### src/rtl/alu_arbiter_pkg.sv
// Shared definitions for the two-requester add/subtract arbiter:
// FSM states, op encoding, default datapath width and the round-robin pick.
package alu_arbiter_pkg;

    localparam int DEFAULT_WIDTH = 3;

    localparam logic OP_ADD = 1'b0;
    localparam logic OP_SUB = 1'b1;

    typedef enum logic [1:0] {
        ST_IDLE = 2'd0,
        ST_EXEC = 2'd1,
        ST_DONE = 2'd2
    } state_e;

    // A lone requester always wins; on contention the one not served last wins.
    function automatic logic rr_pick(input logic [1:0] valid, input logic last_id);
        logic pick;
        case (valid)
            2'b01:   pick = 1'b0;
            2'b10:   pick = 1'b1;
            default: pick = ~last_id;
        endcase
        return pick;
    endfunction

endpackage

### src/rtl/alu_arbiter_if.sv
// Request/result bundle between two requesters, the arbiter and the result sink.
// slave is the arbiter side, master is the requester/consumer side.
interface alu_arbiter_if #(
    parameter int WIDTH = alu_arbiter_pkg::DEFAULT_WIDTH
);
    logic [1:0]       req_valid;
    logic [1:0]       req_ready;
    logic [WIDTH-1:0] a0;
    logic [WIDTH-1:0] b0;
    logic             op0;
    logic [WIDTH-1:0] a1;
    logic [WIDTH-1:0] b1;
    logic             op1;
    logic             res_valid;
    logic             res_ready;
    logic [WIDTH-1:0] res_data;
    logic             res_id;

    modport slave (
        input  req_valid, a0, b0, op0, a1, b1, op1, res_ready,
        output req_ready, res_valid, res_data, res_id
    );

    modport master (
        output req_valid, a0, b0, op0, a1, b1, op1, res_ready,
        input  req_ready, res_valid, res_data, res_id
    );
endinterface

### src/rtl/alu_addsub.sv
// Combinational modulo-2^WIDTH adder/subtractor; subtraction is a + ~b + 1
// so both ops share one carry chain.
module alu_addsub
    import alu_arbiter_pkg::*;
#(
    parameter int WIDTH = DEFAULT_WIDTH
) (
    input  logic [WIDTH-1:0] a,
    input  logic [WIDTH-1:0] b,
    input  logic             op,
    output logic [WIDTH-1:0] y
);
    logic [WIDTH-1:0] b_eff;
    logic [WIDTH-1:0] cin;

    always_comb begin
        b_eff = (op == OP_SUB) ? ~b : b;
        cin   = {{(WIDTH-1){1'b0}}, (op == OP_SUB)};
        y     = a + b_eff + cin;
    end
endmodule

### src/rtl/alu_arbiter.sv
// Two-requester round-robin front end for a single shared add/sub unit.
// IDLE accepts one request, EXEC registers the result, DONE holds it until taken.
module alu_arbiter
    import alu_arbiter_pkg::*;
#(
    parameter int WIDTH = DEFAULT_WIDTH
) (
    input  logic         clk,
    input  logic         reset_n,
    alu_arbiter_if.slave bus,
    output logic         busy
);
    state_e           state_q, state_d;
    logic [WIDTH-1:0] a_q, a_d;
    logic [WIDTH-1:0] b_q, b_d;
    logic             op_q, op_d;
    logic             id_q, id_d;
    logic             last_q, last_d;
    logic [WIDTH-1:0] res_data_q, res_data_d;
    logic             res_id_q, res_id_d;
    logic             res_valid_q, res_valid_d;
    logic             busy_q, busy_d;

    logic             grant_id;
    logic             accept;
    logic [WIDTH-1:0] alu_y;

    // The ALU only ever sees the captured operands, so one instance serves both.
    alu_addsub #(.WIDTH(WIDTH)) u_addsub (
        .a  (a_q),
        .b  (b_q),
        .op (op_q),
        .y  (alu_y)
    );

    always_comb begin
        grant_id = rr_pick(bus.req_valid, last_q);
        accept   = (state_q == ST_IDLE) && (bus.req_valid != 2'b00);
        bus.req_ready = 2'b00;
        if (accept) bus.req_ready[grant_id] = 1'b1;
    end

    always_comb begin
        state_d     = state_q;
        a_d         = a_q;
        b_d         = b_q;
        op_d        = op_q;
        id_d        = id_q;
        last_d      = last_q;
        res_data_d  = res_data_q;
        res_id_d    = res_id_q;
        res_valid_d = res_valid_q;

        case (state_q)
            ST_IDLE: begin
                if (accept) begin
                    state_d = ST_EXEC;
                    a_d     = grant_id ? bus.a1  : bus.a0;
                    b_d     = grant_id ? bus.b1  : bus.b0;
                    op_d    = grant_id ? bus.op1 : bus.op0;
                    id_d    = grant_id;
                    last_d  = grant_id;
                end
            end
            ST_EXEC: begin
                state_d     = ST_DONE;
                res_data_d  = alu_y;
                res_id_d    = id_q;
                res_valid_d = 1'b1;
            end
            ST_DONE: begin
                if (bus.res_ready) begin
                    state_d     = ST_IDLE;
                    res_valid_d = 1'b0;
                end
            end
            default: begin
                state_d     = ST_IDLE;
                res_valid_d = 1'b0;
            end
        endcase

        busy_d = (state_d != ST_IDLE);
    end

    // Reset leaves the pointer on requester 1 so requester 0 wins the first tie.
    always_ff @(posedge clk or negedge reset_n) begin
        if (!reset_n) begin
            state_q     <= ST_IDLE;
            a_q         <= '0;
            b_q         <= '0;
            op_q        <= OP_ADD;
            id_q        <= 1'b0;
            last_q      <= 1'b1;
            res_data_q  <= '0;
            res_id_q    <= 1'b0;
            res_valid_q <= 1'b0;
            busy_q      <= 1'b0;
        end else begin
            state_q     <= state_d;
            a_q         <= a_d;
            b_q         <= b_d;
            op_q        <= op_d;
            id_q        <= id_d;
            last_q      <= last_d;
            res_data_q  <= res_data_d;
            res_id_q    <= res_id_d;
            res_valid_q <= res_valid_d;
            busy_q      <= busy_d;
        end
    end

    assign bus.res_data  = res_data_q;
    assign bus.res_id    = res_id_q;
    assign bus.res_valid = res_valid_q;
    assign busy          = busy_q;

endmodule

### src/flat_wrapper.sv
// flat-port wrapper written by rule: the top's interface ports become plain ports
module alu_arbiter_flat import alu_arbiter_pkg::*;
#(
    parameter int WIDTH = DEFAULT_WIDTH
)
  (clk, reset_n, busy, bus_req_valid, bus_a0, bus_b0, bus_op0, bus_a1, bus_b1, bus_op1, bus_res_ready, bus_req_ready, bus_res_valid, bus_res_data, bus_res_id);
  alu_arbiter_if #(.WIDTH(WIDTH)) bus_i ();
  input  logic clk;
  input  logic reset_n;
  output logic busy;
  input wire logic [$bits(bus_i.req_valid)-1:0] bus_req_valid;
  input wire logic [$bits(bus_i.a0)-1:0] bus_a0;
  input wire logic [$bits(bus_i.b0)-1:0] bus_b0;
  input wire logic [$bits(bus_i.op0)-1:0] bus_op0;
  input wire logic [$bits(bus_i.a1)-1:0] bus_a1;
  input wire logic [$bits(bus_i.b1)-1:0] bus_b1;
  input wire logic [$bits(bus_i.op1)-1:0] bus_op1;
  input wire logic [$bits(bus_i.res_ready)-1:0] bus_res_ready;
  output wire logic [$bits(bus_i.req_ready)-1:0] bus_req_ready;
  output wire logic [$bits(bus_i.res_valid)-1:0] bus_res_valid;
  output wire logic [$bits(bus_i.res_data)-1:0] bus_res_data;
  output wire logic [$bits(bus_i.res_id)-1:0] bus_res_id;
  assign bus_i.req_valid = bus_req_valid;
  assign bus_i.a0 = bus_a0;
  assign bus_i.b0 = bus_b0;
  assign bus_i.op0 = bus_op0;
  assign bus_i.a1 = bus_a1;
  assign bus_i.b1 = bus_b1;
  assign bus_i.op1 = bus_op1;
  assign bus_i.res_ready = bus_res_ready;
  assign bus_req_ready = bus_i.req_ready;
  assign bus_res_valid = bus_i.res_valid;
  assign bus_res_data = bus_i.res_data;
  assign bus_res_id = bus_i.res_id;
  alu_arbiter #(.WIDTH(WIDTH)) u_core (.clk(clk), .reset_n(reset_n), .bus(bus_i), .busy(busy));
endmodule
### config.mk
export PLATFORM = asap7
export DESIGN_NAME = alu_arbiter_flat
export DESIGN_NICKNAME = d
export VERILOG_FILES = /design/src/rtl/alu_arbiter_pkg.sv /design/src/rtl/alu_arbiter_if.sv /design/src/rtl/alu_addsub.sv /design/src/rtl/alu_arbiter.sv /design/src/flat_wrapper.sv
export SDC_FILE = /design/constraint.sdc
export NUM_CORES = 1
export LEC_CHECK = 0
export BUFFER_PORTS_ARGS = -buffer_cell BUFx2_ASAP7_75t_R
export CORE_ASPECT_RATIO = 1.1
export CORE_MARGIN = 2
export CORE_UTILIZATION = 45
export CORNER = BC
export CTS_BUF_LIST = BUFx8_ASAP7_75t_R
export DETAILED_ROUTE_END_ITERATION = 10
export PLACE_DENSITY = 0.8
export SYNTH_ARGS = -nofsm -noshare
export SYNTH_HDL_FRONTEND = slang
export SYNTH_HIERARCHICAL = 1
export SYNTH_MINIMUM_KEEP_SIZE = 0
export SYNTH_SLANG_ARGS = --single-unit
export TNS_END_PERCENT = 10
### constraint.sdc
# times in ps, capacitances in fF
create_clock -name clk -period 200 [get_ports clk]
set_clock_uncertainty 5 [all_clocks]
set_input_delay 10 -clock clk [delete_from_list [all_inputs] [get_ports clk]]
set_output_delay 10 -clock clk [all_outputs]
set_load 5 [all_outputs]
==> metrics.yaml <==
leakage_nw: 8.05
h-tree-depth: 1
combPwrFrac: 0.586
seq_area_frac_synth: 0.518
fin_crit_sh: 0.964
crit_type: "reg -> reg"
fillCellCount: 130
slowest_stage: "DFFASRHQNx1"
insertedDiodeCount: 0
area_growth_pct: 44.1
slew_viol_final: 0
finalInstanceArea_um2: 17.9
synth.area.top_cells: "DFFASRHQNx1 (52%), AO222x2 (9.8%), INVx1 (7.7%)"
rr_worst_depth: 7
clkPwrFrac: 0.128
p_per_area_nw_per_um2: 48900
critPathTopFamily: "XOR/XNOR gates"
die_height_um: 9.51
path_max_fanout: 3
cts_root_buffer: "BUFx8"
fin_nets: 165
setup.worst_path.end_class: "flip-flop"
synth.distinct_cells: 20
relSlewSlack: 0.806
cts_sinks: 17
p_sw_w: 0.000319
power_frac_seq: 0.286
setup_viol: 0
syn_inst: 79
gp_congestion: 0.485
num_vias: 958
cap_violations: 0
first_pass_iters: 4
grt_usage: 0.0415
yosysWarningCount: 34
cp.arrival_ps: 208
fmax_mhz: 5190
cts_inserted_buffers: 3
rsz0062_at_grt: "false"
grt_max_degree: 18
gr-total-overflow: 0
clock_latency_ps: 33
cts_tree: "built"
syn-mean-instance-area_um2: 0.157
clk_pin_slew_ps: 10
drt_drc_violations_left: 0
ant_nets: 0
tns_ps: 0
path_buf_inv: 1
via_per_inst: 5.26
drive_gt1_frac: 0.479
row_count: 19
hold_ws_ps: -0.948
initial_core_util: 0.493
max_slew.worst_pin.slew_ps: 61.9
ys_ff_latch: 17
place_area_um2: 15.8
swShare: 0.364
ir_worst_vdd_mv: 21.2
syn-cell-area_um2: 12.4
crit_path_cell_trace: "INVx2, XNOR2x2, FAx1, XOR2x1, XNOR2x1, AND3x1, AO21x1"
drt_wl_total_um: 277
dieWidth_um: 9.01
finalHoldViolCount: 2
die_area_um2: 85.7
crit_cells: 7
finalCriticalPeriod_ps: 193
io_pins: 27
grt_pass1_wl_um: 440
drt_iter0_markers: 26
grt_pass1_vias: 909
clock_path_buffers: 2
crit_path_max_incr_delay_ps: 43
status: "finished, violations left"
hp-class: "in -> async"
core_um2: 25.2
crit_required_ps: 216
synth_top_area_frac: 0.518
dp_hpwl_um: 198
failed_checks: "hold timing"
startpoint_type: "flip-flop"
wl_per_cell_um: 1.52
synth_top_cell_by_area: "DFFASRHQNx1"
internal-power_w: 0.000557
io_buffers: 26
postCtsSetupBuffers: 0
==> power groups by stage <==
stage	sequential [W]	combinational (W)	clock, W
detailed placement	0.000252	0.000469	0
global placement	0.000250	0.000461	0
CTS	0.000249	0.000511	0.000111
global route	0.000253	0.000533	0.000116
finish	0.000250	0.000513	0.000112
floorplan	0.000248	0.000417	0
==> final timing paths <==
kind / slack, ps / end / from
setup reg to reg: 7 / u_core/bus.res_data[2] / u_core/op_q
hold / removal: -0.9 / u_core/bus.res_valid / reset_n
hold reg to reg: 43 / u_core/bus.res_data[0] / u_core/bus.res_data[0]
max in group asynchronous: 158 / u_core/last_q / reset_n
setup / recovery: 7 / u_core/bus.res_data[2] / u_core/op_q
min in group clk: 1 / u_core/a_q[0] / bus_a0[0]
==> layout by cell type, fill, tap and decap left out <==
cell type	synthesis	layout
OA21x2	4	4
FAx1	1	1
AO21x1	7	7
AO222x2	7	7
INVx2	0	1
AND3x1	2	2
XOR2x2	1	1
BUFx2	1	47
TIEHIx1	1	17
XNOR2x1	2	2
DFFASRHQNx1	17	17
XNOR2x2	1	1
OR3x1	1	1
NAND2x1	3	3
XOR2x1	1	1
AND2x4	1	1
OAI21x1	1	1
NAND3x1	1	1
BUFx8	0	3
INVx1	22	22
BUFx3	0	2
OA211x2	2	2
==> cells in the mapped netlist (all sizes together) <==
cell type / count
BUF: 4
AND3: 2
OA21: 4
TIEHI: 1
INV: 22
AO21: 7
DFFASRHQN: 17
AND2: 1
AO222: 7
NAND3: 1
XNOR2: 3
FA: 1
XOR2: 2
OR3: 1
OAI21: 1
NAND2: 3
OA211: 2
==> layout make-up <==
| class | count | area [µm²] | share of cell area |
|---|---|---|---|
| Clock inverter | 1 | 0.0437 | 0.00244 |
| Timing Repair Buffer | 49 | 3.60 | 0.201 |
| Tap cell | 38 | 1.11 | 0.0618 |
| Sequential cell | 17 | 6.44 | 0.360 |
| Multi-Input combinational cell | 35 | 4.48 | 0.250 |
| Clock buffer | 3 | 0.525 | 0.0293 |
| Inverter | 22 | 0.977 | 0.0545 |
| Tie cell | 17 | 0.744 | 0.0415 |
==> through the flow <==
step                setup slack (ps)  power, W  hold WS, ps  instances   util
finish                          7.27  0.000876       -0.948        182  0.711
global route                    1.85  0.000903        0.854        182  0.711
CTS                             4.46  0.000871         1.33        182  0.710
detailed placement              9.02  0.000721         12.1        157  0.627
global placement                12.5  0.000712         11.6        157  0.627
floorplan                       7.65  0.000666        -20.8         95      -
==> cell families after synthesis <==
family	count (synthesis)	share of synthesized area
buffers and inverters	26	0.118
XOR/XNOR	5	0.0680
AND/OR/NAND/NOR	8	0.0668
other	1	0.00352
adder cells (fa/ha/maj)	1	0.0164
AO/OA/AOI/OAI	21	0.209
flip-flops	17	0.518
==> metal layers <==
layer	share of wire	vias up	wire, µm	track usage
M1	-	363	-	-
M2	0.31	507	85	0.0740
M3	0.48	72	132	0.0802
M4	0.17	16	46	0.0330
M5	0.043	0	12	0.0180
M6	0	0	0	0
M7	0	-	0	0
==> repair_timing <==
action	CTS	global route
resized for setup	0	1
hold endpoints to repair	27	0
hold buffers	21	0
setup endpoints to repair	0	1
==> flip-flops by register name, summed over array words and instances (netlist names) <==
name / flops
u_core/op_q: 1
u_core/state_q: 2
u_core/busy: 1
u_core/id_q: 1
u_core/b_q: 3
u_core/a_q: 3
u_core/bus.res_data: 3
u_core/last_q: 1
u_core/bus.res_id: 1
u_core/bus.res_valid: 1
==> worst min-delay path: stages <==
cell,delay (ps)
BUFx2,10
BUFx2,11
BUFx2,28
Power figures use the tool's default switching activity.
